**src/rtl/udma_eth_tx_desc_sched.sv**
```systemverilog
// Descriptor scheduler for the Ethernet uDMA TX channel.
// Queues (start address, size) descriptors and launches them one at a time.
// A launch is a single-cycle ch_en_o pulse. Each transfer must finish before the next one starts.
module udma_eth_tx_desc_sched #(
  parameter int L2_AWIDTH_NOAL = 12,
  parameter int TRANS_SIZE     = 16,
  parameter int DEPTH          = 4,
  parameter int TIMEOUT        = 255
) (
  input  logic                      clk_i,
  input  logic                      rstn_i,
  input  logic                      sched_en_i,
  input  logic                      flush_i,
  input  logic                      desc_valid_i,
  output logic                      desc_ready_o,
  input  logic [L2_AWIDTH_NOAL-1:0] desc_addr_i,
  input  logic [TRANS_SIZE-1:0]     desc_size_i,
  output logic [L2_AWIDTH_NOAL-1:0] ch_startaddr_o,
  output logic [TRANS_SIZE-1:0]     ch_size_o,
  output logic                      ch_continuous_o,
  output logic                      ch_en_o,
  input  logic                      ch_en_i,
  input  logic                      ch_pending_i,
  output logic                      busy_o,
  output logic [$clog2(DEPTH):0]    level_o,
  output logic                      done_o,
  output logic                      err_o
);

  localparam int PTR_W = $clog2(DEPTH);
  localparam int LVL_W = PTR_W + 1;
  localparam int CNT_W = $clog2(TIMEOUT + 1);
  localparam logic [CNT_W-1:0] CNT_LAST = CNT_W'(TIMEOUT - 1);
  localparam logic [LVL_W-1:0] LVL_FULL = LVL_W'(DEPTH);

  typedef enum logic [1:0] {
    IDLE,
    LAUNCH,
    WAIT_ACK,
    WAIT_DONE
  } state_t;

  logic [L2_AWIDTH_NOAL-1:0] addr_mem [DEPTH];
  logic [TRANS_SIZE-1:0]     size_mem [DEPTH];
  logic [PTR_W-1:0]          wr_ptr;
  logic [PTR_W-1:0]          rd_ptr;
  logic [LVL_W-1:0]          count;
  logic [CNT_W-1:0]          to_cnt;
  state_t                    state;

  logic push_hs;
  logic push_zero;
  logic push_wr;
  logic launch;
  logic ch_ack;
  logic timeout_hit;

  // Handshake, launch and timeout decode.
  // A zero-size descriptor completes the handshake, but it is never written to the queue.
  always_comb begin
    desc_ready_o = (count != LVL_FULL) && !flush_i;
    push_hs      = desc_valid_i && desc_ready_o;
    push_zero    = push_hs && (desc_size_i == '0);
    push_wr      = push_hs && !push_zero;
    ch_ack       = ch_en_i || ch_pending_i;
    launch       = (state == IDLE) && sched_en_i && (count != '0) && !flush_i && !ch_ack;
    timeout_hit  = (state == WAIT_ACK) && !ch_ack && (to_cnt == CNT_LAST);
  end

  assign busy_o          = (state != IDLE);
  assign level_o         = count;
  assign ch_continuous_o = 1'b0;

  // Descriptor storage: data only, so no reset is needed.
  always_ff @(posedge clk_i) begin
    if (push_wr) begin
      addr_mem[wr_ptr] <= desc_addr_i;
      size_mem[wr_ptr] <= desc_size_i;
    end
  end

  // Queue pointers and level.
  // The pointers wrap naturally because DEPTH is a power of 2.
  // A flush wins over any pop.
  always_ff @(posedge clk_i or negedge rstn_i) begin
    if (!rstn_i) begin
      wr_ptr <= '0;
      rd_ptr <= '0;
      count  <= '0;
    end else if (flush_i) begin
      wr_ptr <= '0;
      rd_ptr <= '0;
      count  <= '0;
    end else begin
      if (push_wr) wr_ptr <= wr_ptr + 1'b1;
      if (launch)  rd_ptr <= rd_ptr + 1'b1;
      case ({push_wr, launch})
        2'b10:   count <= count + 1'b1;
        2'b01:   count <= count - 1'b1;
        default: count <= count;
      endcase
    end
  end

  // Launch FSM with registered channel config, launch pulse, done and error pulses.
  always_ff @(posedge clk_i or negedge rstn_i) begin
    if (!rstn_i) begin
      state          <= IDLE;
      to_cnt         <= '0;
      ch_en_o        <= 1'b0;
      done_o         <= 1'b0;
      err_o          <= 1'b0;
      ch_startaddr_o <= '0;
      ch_size_o      <= '0;
    end else begin
      ch_en_o <= 1'b0;
      done_o  <= 1'b0;
      err_o   <= push_zero || timeout_hit;
      case (state)
        IDLE: begin
          if (launch) begin
            ch_startaddr_o <= addr_mem[rd_ptr];
            ch_size_o      <= size_mem[rd_ptr];
            ch_en_o        <= 1'b1;
            state          <= LAUNCH;
          end
        end
        LAUNCH: begin
          to_cnt <= '0;
          state  <= WAIT_ACK;
        end
        WAIT_ACK: begin
          if (ch_ack) begin
            state <= WAIT_DONE;
          end else if (to_cnt == CNT_LAST) begin
            state <= IDLE;
          end else begin
            to_cnt <= to_cnt + 1'b1;
          end
        end
        WAIT_DONE: begin
          if (!ch_ack) begin
            done_o <= 1'b1;
            state  <= IDLE;
          end
        end
        default: state <= IDLE;
      endcase
    end
  end

endmodule

```
**config.mk**
```make
export PLATFORM = ihp-sg13g2
export DESIGN_NAME = udma_eth_tx_desc_sched
export DESIGN_NICKNAME = d
export VERILOG_FILES = /design/src/rtl/udma_eth_tx_desc_sched.sv
export SDC_FILE = /design/constraint.sdc
export NUM_CORES = 1
export LEC_CHECK = 0
export ABC_AREA = 1
export BUFFER_PORTS_ARGS = -buffer_cell sg13g2_buf_2
export CORE_UTILIZATION = 32
export DETAILED_ROUTE_END_ITERATION = 8
export PLACE_DENSITY = 0.54
export SYNTH_ARGS = -nofsm -noshare
export SYNTH_HDL_FRONTEND = slang
export SYNTH_SLANG_ARGS = --single-unit
export TNS_END_PERCENT = 50
```
**constraint.sdc**
```tcl
create_clock -name clk_i -period 1.6 [get_ports clk_i]
set_clock_uncertainty 0.2 [all_clocks]
set_input_delay 0.16 -clock clk_i [delete_from_list [all_inputs] [get_ports clk_i]]
set_output_delay 0.16 -clock clk_i [all_outputs]
set_load 0.03 [all_outputs]
```
==> results of run 1 <==
==> per-stage QoR <==
stage          setup slack [ns]  hold WS [ns]
6_report                 0.1043       0.08171
5_1_grt                0.003816       0.09946
4_1_cts                 0.04304       0.08723
3_5_place_dp            0.01258       0.08012
3_3_place_gp            0.01910       0.07288
2_1_floorplan            0.2465       0.05701
==> cell usage in the layout, fill, tap and decap left out, drive strengths merged <==
master       Yosys  final
a21oi           38     38
and3             1      1
buf             50    223
dfrbpq         160    160
dlygate4sd3      0     34
inv             84     84
mux2            28     28
nand2          135    135
nand2b           2      2
nand3           15     15
nand4            1      1
nor2            53     53
nor2b            3      3
nor3             9      9
o21ai          205    205
tiehi            1    112
tielo            1      1
xnor2            2      2
==> final timing paths <==
check	depth (start not counted)	from	endpoint
setup reg to reg	10	level_o[2]	size_mem[0][10]
max in group asynchronous	4	rstn_i	ch_startaddr_o[4]
min in group asynchronous	2	rstn_i	ch_size_o[4]
hold reg to reg	2	to_cnt[6]	to_cnt[6]
hold / removal	2	to_cnt[6]	to_cnt[6]
setup / recovery	13	desc_size_i[1]	size_mem[0][11]
==> power groups by stage <==
stage	Clock [W]	Sequential [W]	Combinational, W
6_report	0.00428	0.00701	0.00169
5_1_grt	0.00452	0.00709	0.00190
4_1_cts	0.00434	0.00702	0.00172
3_5_place_dp	0	0.00706	0.00167
3_3_place_gp	0	0.00706	0.00165
2_1_floorplan	0	0.00728	0.000819
==> tightest hold or removal path: cells and delay by family (launching register included) <==
| kind | cells | cell delay, ns |
|---|---|---|
| AND/OR/NAND/NOR | 1 | 0.03 |
| AO/OA/AOI/OAI | 1 | 0.04 |
| flip-flops | 1 | 0.17 |
==> registers in the layout, indices dropped and copies added, names as in the netlist <==
register        count
addr_mem           48
ch_startaddr_o     12
to_cnt              8
ch_en_o             1
state               2
wr_ptr              2
rd_ptr              2
done_o              1
ch_size_o          16
level_o             3
size_mem           64
err_o               1
==> metal layers <==
| metal | up-vias | share of wire |
|---|---|---|
| Metal4 | 0 | 0.012 |
| Metal5 | - | 0 |
| Metal1 | 3245 | - |
| Metal2 | 2596 | 0.53 |
| Metal3 | 46 | 0.46 |
==> final cells by class <==
type                            count  area, um2
Clock buffer                       49       1504
Fill cell                        2528      23640
Inverter                           84      466.3
Multi-Input combinational cell    492       4458
Sequential cell                   160       7838
Tie cell                          113      820.1
Timing Repair Buffer              208       2141
==> cell families (layout without fill, tap and decap cells) <==
| kind of cell | count (synthesis) | after routing | share of synthesized area |
|---|---|---|---|
| mux | 28 | 28 | 0.03803 |
| xor+xnor | 2 | 2 | 0.002173 |
| simple gates | 219 | 219 | 0.1271 |
| compound gates | 243 | 243 | 0.1650 |
| flops | 160 | 160 | 0.5867 |
| other cells | 2 | 113 | 0.001087 |
| buf+inv | 134 | 341 | 0.07986 |
==> timing repair <==
item	CTS	global route
setup buffers	0	3
gates resized for setup	0	10
hold buffers	34	0
endpoints found under the setup margin	0	88
endpoints found under the hold margin	125	0
==> impl_results.md, run 1 <==
- Yosys top cell by area: dfrbpq_1
- Metal3 WL post-DR: 11.43 mm
- Register area share after synthesis: 0.5867
- P_leak: 1579 nW
- Iter 0 DRT Violations: 193
- Post-route cell area: 17230 um2
- DRC violations left: 0
- H-tree level count: 5
- Worst-Skew Late Latency: 0.38 ns
- Final setup violation count: 0
- Warnings from Yosys: 1
- Power Internal: 0.01037 W
- Total Routed Length: 24.80 mm
- Tcrit/Tclk final: 0.9348
- Avg WL per Cell: 22.42 um
- Worst-path clk slew: 0.03 ns
- Distinct cells, synth: 25
- Status: finished with violations
- Vias in the first global route: 6141
- Tmin final: 1.496 ns
- Fin util: 0.4215
- Final Hold Viols: 0
- # IOs: 72
- Synthesized cell area: 13360 um2
- Share of the synthesized area in the top cell type: 0.5867
- Die W: 239.3 um
- Vias after detailed routing: 5887
- # Taps: 0
- P&R area growth vs syn: 28.96%
- Placed wire-length estimate: 18.81 mm
- First-pass GRT wire length: 38.84 mm
- Crit Path Class: primary input to register
- Share of cells above drive strength 1: 0.1618
- Cell row count: 53
- Peak supply drop: 16.41 mV
- Gr ovfl total: 0
- CP top delay family: buffers and inverters
- Clock power frac: 0.330
- Max-fanout violation count: 1
- Largest net degree at the start of global routing: 17
- CP max stage cell: dlygate4sd3_1
- CP Launch Type: primary input
- Setup TNS: 0 ns
- Pwr Total: 0.01297 W
- Most used routing layer: Metal2
- Avg Cell Area, Syn: 16.95 um2
- CP Cell Sequence: dlygate4sd3_1, buf_2, nor2_1, nand2_1, nor2_1, nand2_2, nand2_2, inv_2, nand3_1, buf_4, buf_1, nand2_1, o21ai_1
- Crit Path Max Fanout: 7
- CTS sink count: 160
- Top_reg_cell synth: dfrbpq_1
- Net Sw Power: 0.002600 W
- PwrDens: 753.1 nW/um2
- Root buf cell: buf_8
- Metal3 Usage GRT: 0.1002
- Actual slew at the worst max-slew pin: 0.2394 ns
- Area of the die: 57280 um2
- WP data required: 1.64 ns
- Count leader, synth: o21ai_1
- Maxcap violations: 0
- Wire length on Metal4: 288 um
- Synth area leaders: dfrbpq_1 (59%), o21ai_1 (14%), nand2_1 (6.9%)
- Metal2 usage: 0.1374
- Post-synthesis instance total: 788
- Final GP Congestion: 0.4668
- Overall Global Routing Usage: 0.05854
- Placed Cells: 1020
- Post-Layout Cell Count: 1106
- CP Buf/Inv Count: 5
- Dpl cell area: 15120 um2
- CP arrival: 1.54 ns
- Net Sw Frac: 0.2004
- Unrepaired setup endpoints after global routing: no
- Most common library cells after synthesis: o21ai_1 (205), dfrbpq_1 (160), nand2_1 (127), inv_1 (81), nor2_1 (50)
- Clk buf depth: 3
- Count of final max-slew check failures: 0
- CTS buffer count: 49
- Port Buffers: 70
- Vias per Instance: 5.323
- Rel. slew slack: 0.9045
- Layout Nets: 1143
- Metal2 WL: 13.08 mm
- Antenna viol nets, final: 0
- 1st-pass router iterations: 4
- Core area: 40870 um2
- TritonCTS clock tree: done
- Reg2Reg Setup Slack: 0.13 ns
- Ant. Diodes: 0
- Starting Density: 0.3269
- Comb pwr share: 0.130
- Power share of the sequential group: 0.540
- Die height: 239.3 um
- Hold Path Class: register to register
- Initial antenna violation count: 0
- Crit path largest cell delay: 0.36 ns
- Metal4 global-route usage: 0
- Violated checks: max-fanout violations
- FMAX: 0.6686 GHz
- Synthesized flop and latch total: 160
- Setup crit end kind: register
Power figures use the tool's default switching activity.
==> run 2: changes to the inputs <==
ABC_AREA = unset   (was 1)
CTS_CLUSTER_SIZE = 5   (was unset)
==> run 2 against run 1 <==
Against the previous run:
- the flow still finishes with violations (max-fanout violations)
- sequential share of layout area grew 0.71 points
- via count shrank 27%
- worst setup slack lost 0.018 ns
- final cell count shrank 30%
- count of clock-buffer cells in the layout grew 2
- highest routed layer unchanged
==> impl_results.md, run 2 <==
- Status: finished with violations (unchanged)
- Violated checks: max-fanout violations (unchanged)
- Clk buf depth: 3 (unchanged)
- Synthesized flop and latch total: 160 (unchanged)
- Net Sw Frac: 0.1708 (was 0.2004)
- Metal3 WL post-DR: 10.93 mm (was 11.43 mm)
- FF+latch area: 7842 um2 (was 7838 um2)
- 1st-pass router iterations: 4 (unchanged)
- Post-route cell area: 16970 um2 (was 17230 um2)
- CP arrival: 1.56 ns (was 1.54 ns)
- CTS sink count: 160 (unchanged)
- Synthesized cell area: 13030 um2 (was 13360 um2)
- Critical path's most frequent cell: buf_8
- Placed wire-length estimate: 17.32 mm (was 18.81 mm)
- Most common library cells after synthesis: dfrbpq_1 (160), mux2_1 (122), mux4_1 (28), mux2_2 (19), nor2_1 (16) (was o21ai_1 (205), dfrbpq_1 (160), nand2_1 (127), inv_1 (81), nor2_1 (50))
- Crit Path Class: primary input to register (unchanged)
- TritonCTS clock tree: done (unchanged)
- Final Hold Viols: 0 (unchanged)
- Crit path largest cell delay: 0.36 ns (about the same)
- Die W: 236.8 um (was 239.3 um)
- Placed Cells: 677 (was 1020)
- Share of cells above drive strength 1: 0.2403 (was 0.1618)
- Final Worst Setup Slack: 0.08582 ns (was 0.1043 ns)
- Final hold slack: 0.1120 ns (was 0.08171 ns)
- H-tree level count: 5 (unchanged)
- Share of the synthesized area in the top cell type: 0.6018 (was 0.5867)
- Warnings from Yosys: 1 (unchanged)
- CP Cell Sequence: dlygate4sd3_1, buf_2, a21oi_2, and3_2, nand3b_1, buf_8, buf_8, mux2_2 (was dlygate4sd3_1, buf_2, nor2_1, nand2_1, nor2_1, nand2_2, nand2_2, inv_2, nand3_1, buf_4, buf_1, nand2_1, o21ai_1)
- Multi-input logic area: 4512 um2 (was 4458 um2)
- Count leader, synth: dfrbpq_1 (was o21ai_1)
- Count of final max-slew check failures: 0 (unchanged)
- Top reg by flops: size_mem (unchanged)
- Clock power frac: 0.354 (was 0.330)
- Setup crit end kind: register (unchanged)
- Register area share after synthesis: 0.6018 (was 0.5867)
- CP max stage cell: dlygate4sd3_1 (unchanged)
- Post-place setup slack: -0.1786 ns (was 0.01258 ns)
- Gr ovfl total: 0 (unchanged)
- Commonest cells after routing, fill and taps aside: dfrbpq_1 (158), mux2_1 (122), tiehi (112), buf_2 (87), buf_8 (44) (was o21ai_1 (205), dfrbpq_1 (160), nand2_1 (125), tiehi (112), buf_2 (94))
- Ant. Diodes: 0 (unchanged)
- Metal2 WL: 12.52 mm (was 13.08 mm)
- Yosys top cell by area: dfrbpq_1 (unchanged)
- Top_reg_cell synth: dfrbpq_1 (unchanged)
- CTS buffer count: 49 (unchanged)
- Post-Layout Cell Count: 770 (was 1106)
- Layout Nets: 805 (was 1143)
- Largest net degree at the start of global routing: 17 (unchanged)
- Rel. slew slack: 0.8728 (was 0.9045)
- Max-fanout violation count: 1 (unchanged)
- Worst-path clk slew: 0.03 ns (about the same)
- Root buf cell: buf_8 (unchanged)
- Comb pwr share: 0.095 (was 0.130)
- Net Sw Power: 0.002082 W (was 0.002600 W)
- Dpl cell area: 14800 um2 (was 15120 um2)
- Worst-Skew Late Latency: 0.37 ns (was 0.38 ns)
- # Taps: 0 (unchanged)
- Filler cell count in the final layout: 2339 (was 2528)
- Port Buffers: 70 (unchanged)
- Starting Density: 0.3233 (was 0.3269)
- Area of the die: 56050 um2 (was 57280 um2)
- Avg Cell Area, Syn: 28.75 um2 (was 16.95 um2)
- Antenna viol nets, final: 0 (unchanged)
- FMAX: 0.6604 GHz (was 0.6686 GHz)
- Vias after detailed routing: 4308 (was 5887)
- First-pass GRT wire length: 36.26 mm (was 38.84 mm)
- P&R area growth vs syn: 30.30% (was 28.96%)
- Tcrit/Tclk final: 0.9464 (was 0.9348)
- Vias in the first global route: 4935 (was 6141)
- Iter 0 DRT Violations: 130 (was 193)
- Commonest non-fill, non-tap cell in the layout: dfrbpq_1 (was o21ai_1)
- Synth area leaders: dfrbpq_1 (60%), mux2_1 (17%), mux4_1 (8.2%) (was dfrbpq_1 (59%), o21ai_1 (14%), nand2_1 (6.9%))
- Max reg flops: 64 (unchanged)
- Power share of the sequential group: 0.552 (was 0.540)
- Final setup violation count: 0 (unchanged)
- Total Routed Length: 23.63 mm (was 24.80 mm)
- CP top delay family: buffers and inverters (unchanged)
- Initial antenna violation count: 0 (unchanged)
- Tmin final: 1.514 ns (was 1.496 ns)
- Peak supply drop: 11.56 mV (was 16.41 mV)
- Avg WL per Cell: 30.69 um (was 22.42 um)
- CP Buf/Inv Count: 4 (was 5)
- Core area: 40290 um2 (was 40870 um2)
- Actual slew at the worst max-slew pin: 0.3191 ns (was 0.2394 ns)
- Crit Path Max Fanout: 8 (was 7)
- WP data required: 1.65 ns (was 1.64 ns)
- Die height: 236.8 um (was 239.3 um)
- DRC violations left: 0 (unchanged)
- Distinct cells, synth: 36 (was 25)
- P_leak: 1590 nW (was 1579 nW)
- Vias per Instance: 5.595 (was 5.323)
- Post-synthesis instance total: 453 (was 788)
- Cell row count: 53 (unchanged)
- Top flop regs: size_mem (64), addr_mem (48), ch_size_o (16) (unchanged)
- Wire length on Metal4: 183 um (was 288 um)
- PwrDens: 718.3 nW/um2 (was 753.1 nW/um2)
- Overall Global Routing Usage: 0.05747 (was 0.05854)
- Power Internal: 0.01011 W (was 0.01037 W)
- Unrepaired setup endpoints after global routing: no (unchanged)
- Setup TNS: 0 ns (unchanged)
- CP Launch Type: primary input (unchanged)
- Maxcap violations: 0 (unchanged)
- Hold Path Class: register to register (unchanged)
- # IOs: 72 (unchanged)
- Final GP Congestion: 0.4923 (was 0.4668)
## run 2: cell count changes after synthesis, moves of 8 or more
cell / previous run / this run
nand2_1: 127 / 6
inv_1: 81 / 6
buf_1: 19 / 10
a21oi_1: 38 / 6
nand3_1: 15 / 6
buf_4: 12 / 3
nor2_1: 50 / 16
o21ai_1: 205 / 5
mux4_1: 0 / 28
nand2_2: 8 / 0
mux2_1: 28 / 122
mux2_2: 0 / 19
## run 2: final timing paths
check,cells after the start,start,slack (ns),endpoint
min,1,ch_startaddr_o[8],0.11,ch_startaddr_o[8]
max reg2reg,7,level_o[0],0.10,addr_mem[0][1]
min reg2reg,1,ch_startaddr_o[8],0.11,ch_startaddr_o[8]
max in group asynchronous,4,rstn_i,0.55,ch_size_o[1]
min in group asynchronous,2,rstn_i,0.25,ch_startaddr_o[7]
max,8,flush_i,0.09,addr_mem[0][1]
## run 2: cell families after synthesis
family | synth area share
other cells | 0.001114
flops | 0.6018
simple gates | 0.04221
buf+inv | 0.05098
mux | 0.2810
xor+xnor | 0.01114
compound gates | 0.01184
## run 2: power groups by stage
stage          Clock (W)  Sequential (W)  Combinational [W]
2_1_floorplan          0         0.00676           0.000733
3_3_place_gp           0         0.00675            0.00109
3_5_place_dp           0         0.00677            0.00111
4_1_cts          0.00436         0.00673            0.00117
5_1_grt          0.00456         0.00679            0.00126
6_report         0.00431         0.00672            0.00115
## run 2: what timing repair did
action	in CTS	in global routing
endpoints found under the hold margin	129	0
endpoints found under the setup margin	15	45
hold buffers	37	0
setup buffers	2	3
pin swaps	1	6
gates resized for setup	0	2
## run 2: final cells by class
class	instances	share of cell area
inverter	6	0.001924
sequential	160	0.4620
tie	113	0.04832
multi-input combinational	252	0.2659
clock buffer	51	0.08948
timing repair buffer	188	0.1323
## run 2: through the flow
step | util | power (W)
floorplan | - | 0.007488
global placement | 0.3673 | 0.007840
detailed placement | 0.3673 | 0.007880
CTS | 0.4205 | 0.01227
global route | 0.4212 | 0.01261
finish | 0.4212 | 0.01219
## run 2: per-layer routing
metal,GRT usage,up-vias,share of wire
Metal1,-,2332,-
Metal2,0.1348,1938,0.53
Metal3,0.09829,38,0.46
Metal4,0,0,0.0077
Metal5,0,-,0
## run 2: worst reg2reg max path, delay by kind of cell (launching register included)
family,cells,stage delay [ns]
compound gates,1,0.13
buf+inv,2,0.24
flops,1,0.22
mux,1,0.13
simple gates,3,0.46
==> run 3: changes to the inputs <==
CORE_ASPECT_RATIO = 2   (was unset)
==> run 3 against run 2 <==
Against the previous run:
- the flow still finishes with violations (max-fanout violations)
- worst setup slack better by 0.027 ns
- via count is 2.2% lower
- clock power is 39% higher
- non-clock buffer count is 20 lower
- count of clock-buffer cells in the layout is 1 lower
- register-to-register slack better by 0.04 ns
- final area is 3.2% higher
- final cell count is 2.7% lower
- total power is 14% higher
- maximum frequency is 1.8% higher
- sequential power hardly changed
- highest routed layer unchanged
==> impl_results.md, run 3 (same netlist as run 2, synthesis figures left out) <==
- Rel. slew slack: 0.8902 (was 0.8728)
- Clk buf depth: 3 (unchanged)
- Total Routed Length: 23.46 mm (was 23.63 mm)
- Layout Nets: 785 (was 805)
- Maxcap violations: 0 (unchanged)
- Max reg flops: 64 (unchanged)
- CP Buf/Inv Count: 4 (unchanged)
- # Taps: 0 (unchanged)
- P&R area growth vs syn: 34.49% (was 30.30%)
- Actual slew at the worst max-slew pin: 0.2754 ns (was 0.3191 ns)
- CP Cell Sequence: dlygate4sd3_1, buf_2, a21oi_2, and3_2, nand3_1, buf_2, buf_8, mux2_1 (was dlygate4sd3_1, buf_2, a21oi_2, and3_2, nand3b_1, buf_8, buf_8, mux2_2)
- Count of final max-slew check failures: 0 (unchanged)
- 1st-pass router iterations: 4 (unchanged)
- # IOs: 72 (unchanged)
- TritonCTS clock tree: done (unchanged)
- FMAX: 0.6723 GHz (was 0.6604 GHz)
- DRC violations left: 0 (unchanged)
- Placed Cells: 668 (was 677)
- Final GP Congestion: 0.4832 (was 0.4923)
- Post-Layout Cell Count: 749 (was 770)
- Tmin final: 1.487 ns (was 1.514 ns)
- Die W: 177.7 um (was 236.8 um)
- Cell row count: 75 (was 53)
- Overall Global Routing Usage: 0.05788 (was 0.05747)
- Setup TNS: 0 ns (unchanged)
- Commonest cells after routing, fill and taps aside: dfrbpq_1 (158), mux2_1 (122), tiehi (112), buf_2 (84), buf_16 (53) (was dfrbpq_1 (158), mux2_1 (122), tiehi (112), buf_2 (87), buf_8 (44))
- WP data required: 1.56 ns (was 1.65 ns)
- Largest net degree at the start of global routing: 17 (unchanged)
- Tcrit/Tclk final: 0.9296 (was 0.9464)
- CP top delay family: buffers and inverters (unchanged)
- CP Launch Type: primary input (unchanged)
- Vias after detailed routing: 4212 (was 4308)
- CTS sink count: 160 (unchanged)
- Vias in the first global route: 4887 (was 4935)
- Metal2 WL: 13.39 mm (was 12.52 mm)
- Core area: 40280 um2 (was 40290 um2)
- Top reg by flops: size_mem (unchanged)
- P_leak: 1576 nW (was 1590 nW)
- Violated checks: max-fanout violations (unchanged)
- Final Hold Viols: 0 (unchanged)
- Antenna viol nets, final: 0 (unchanged)
- CP max stage cell: dlygate4sd3_1 (unchanged)
- H-tree level count: 5 (unchanged)
- Commonest non-fill, non-tap cell in the layout: dfrbpq_1 (unchanged)
- PwrDens: 791.7 nW/um2 (was 718.3 nW/um2)
- Critical path's most frequent cell: buf_2 (was buf_8)
- Final setup violation count: 0 (unchanged)
- Share of cells above drive strength 1: 0.2443 (was 0.2403)
- Top flop regs: size_mem (64), addr_mem (48), ch_size_o (16) (unchanged)
- Crit path largest cell delay: 0.36 ns (about the same)
- Die height: 320.3 um (was 236.8 um)
- Worst-path clk slew: 0.02 ns (was 0.03 ns)
- Starting Density: 0.3234 (was 0.3233)
- Initial antenna violation count: 0 (unchanged)
- CP arrival: 1.45 ns (was 1.56 ns)
- Status: finished with violations (unchanged)
- Vias per Instance: 5.623 (was 5.595)
- Max-fanout violation count: 1 (unchanged)
- Area of the die: 56910 um2 (was 56050 um2)
- Unrepaired setup endpoints after global routing: no (unchanged)
- Metal3 WL post-DR: 9.838 mm (was 10.93 mm)
- Port Buffers: 70 (unchanged)
- Setup bufs post-CTS: 0 (was 2)
- Avg WL per Cell: 31.32 um (was 30.69 um)
- Hold Path Class: primary input to register (was register to register)
- Iter 0 DRT Violations: 111 (was 130)
- Ant. Diodes: 0 (unchanged)
- Gr ovfl total: 0 (unchanged)
- Root buf cell: buf_16 (was buf_8)
- First-pass GRT wire length: 36.27 mm (was 36.26 mm)
- Setup crit end kind: register (unchanged)
- Worst-Skew Late Latency: 0.29 ns (was 0.37 ns)
- Crit Path Max Fanout: 8 (unchanged)
- Wire length on Metal4: 228 um (was 183 um)
- Peak supply drop: 9.705 mV (was 11.56 mV)
- Filler cell count in the final layout: 2304 (was 2339)
- Crit Path Class: primary input to register (unchanged)
- Placed wire-length estimate: 17.81 mm (was 17.32 mm)
- CTS buffer count: 49 (unchanged)
## run 3: final timing paths
path	cells after the start	start	endpoint	slack [ns]
hold / removal	3	desc_size_i[10]	size_mem[0][10]	0.02
hold reg to reg	1	ch_startaddr_o[5]	ch_startaddr_o[5]	0.11
max in group asynchronous	4	rstn_i	ch_size_o[15]	0.49
setup reg to reg	7	level_o[0]	size_mem[1][9]	0.14
min in group asynchronous	2	rstn_i	ch_startaddr_o[6]	0.28
setup / recovery	8	flush_i	size_mem[1][9]	0.11
## run 3: worst register-to-register path, delay by kind of cell, from the launching register on
family          cells  stage delay, ns
simple gates        3            0.42
buf+inv             2            0.25
flops               1            0.22
mux                 1            0.14
compound gates      1            0.09
## run 3: power breakdown
| part | switching (W) | internal, W | total [W] |
|---|---|---|---|
| clock | 0.00156 | 0.00444 | 0.00600 |
| sequential | 0.000292 | 0.00644 | 0.00673 |
| combinational | 0.000450 | 0.000685 | 0.00113 |
## run 3: metal layers
metal,vias up,global-route usage,share of wire
Metal1,2291,-,-
Metal2,1907,0.1510,0.57
Metal3,14,0.08650,0.42
Metal4,0,0,0.0097
Metal5,-,0,0
## run 3: what timing repair did
action                    4_1_cts  5_1_grt
hold endpoints to repair      108        0
gates resized for setup         0        0
hold buffers                   31        0
## run 3: stage by stage
stage	power [W]	util	cell area [um2]	worst slack [ns]	hold slack [ns]
after floorplan	0.007488	-	13830	0.04916	0.05701
after global placement	0.007829	0.3670	14780	-0.1325	0.1085
after detailed placement	0.007874	0.3670	14780	-0.1749	0.1090
after CTS	0.01396	0.4349	17520	0.1166	0.009958
after global routing	0.01429	0.4349	17520	0.002004	0.01538
final	0.01387	0.4349	17520	0.1126	0.01909
## run 3: layout make-up
type	instances	area (um2)	area share
Timing Repair Buffer	168	2085	0.1190
Multi-Input combinational cell	252	4509	0.2574
Inverter	6	32.66	0.001864
Tie cell	113	820.1	0.04682
Clock buffer	50	2230	0.1273
Sequential cell	160	7842	0.4476
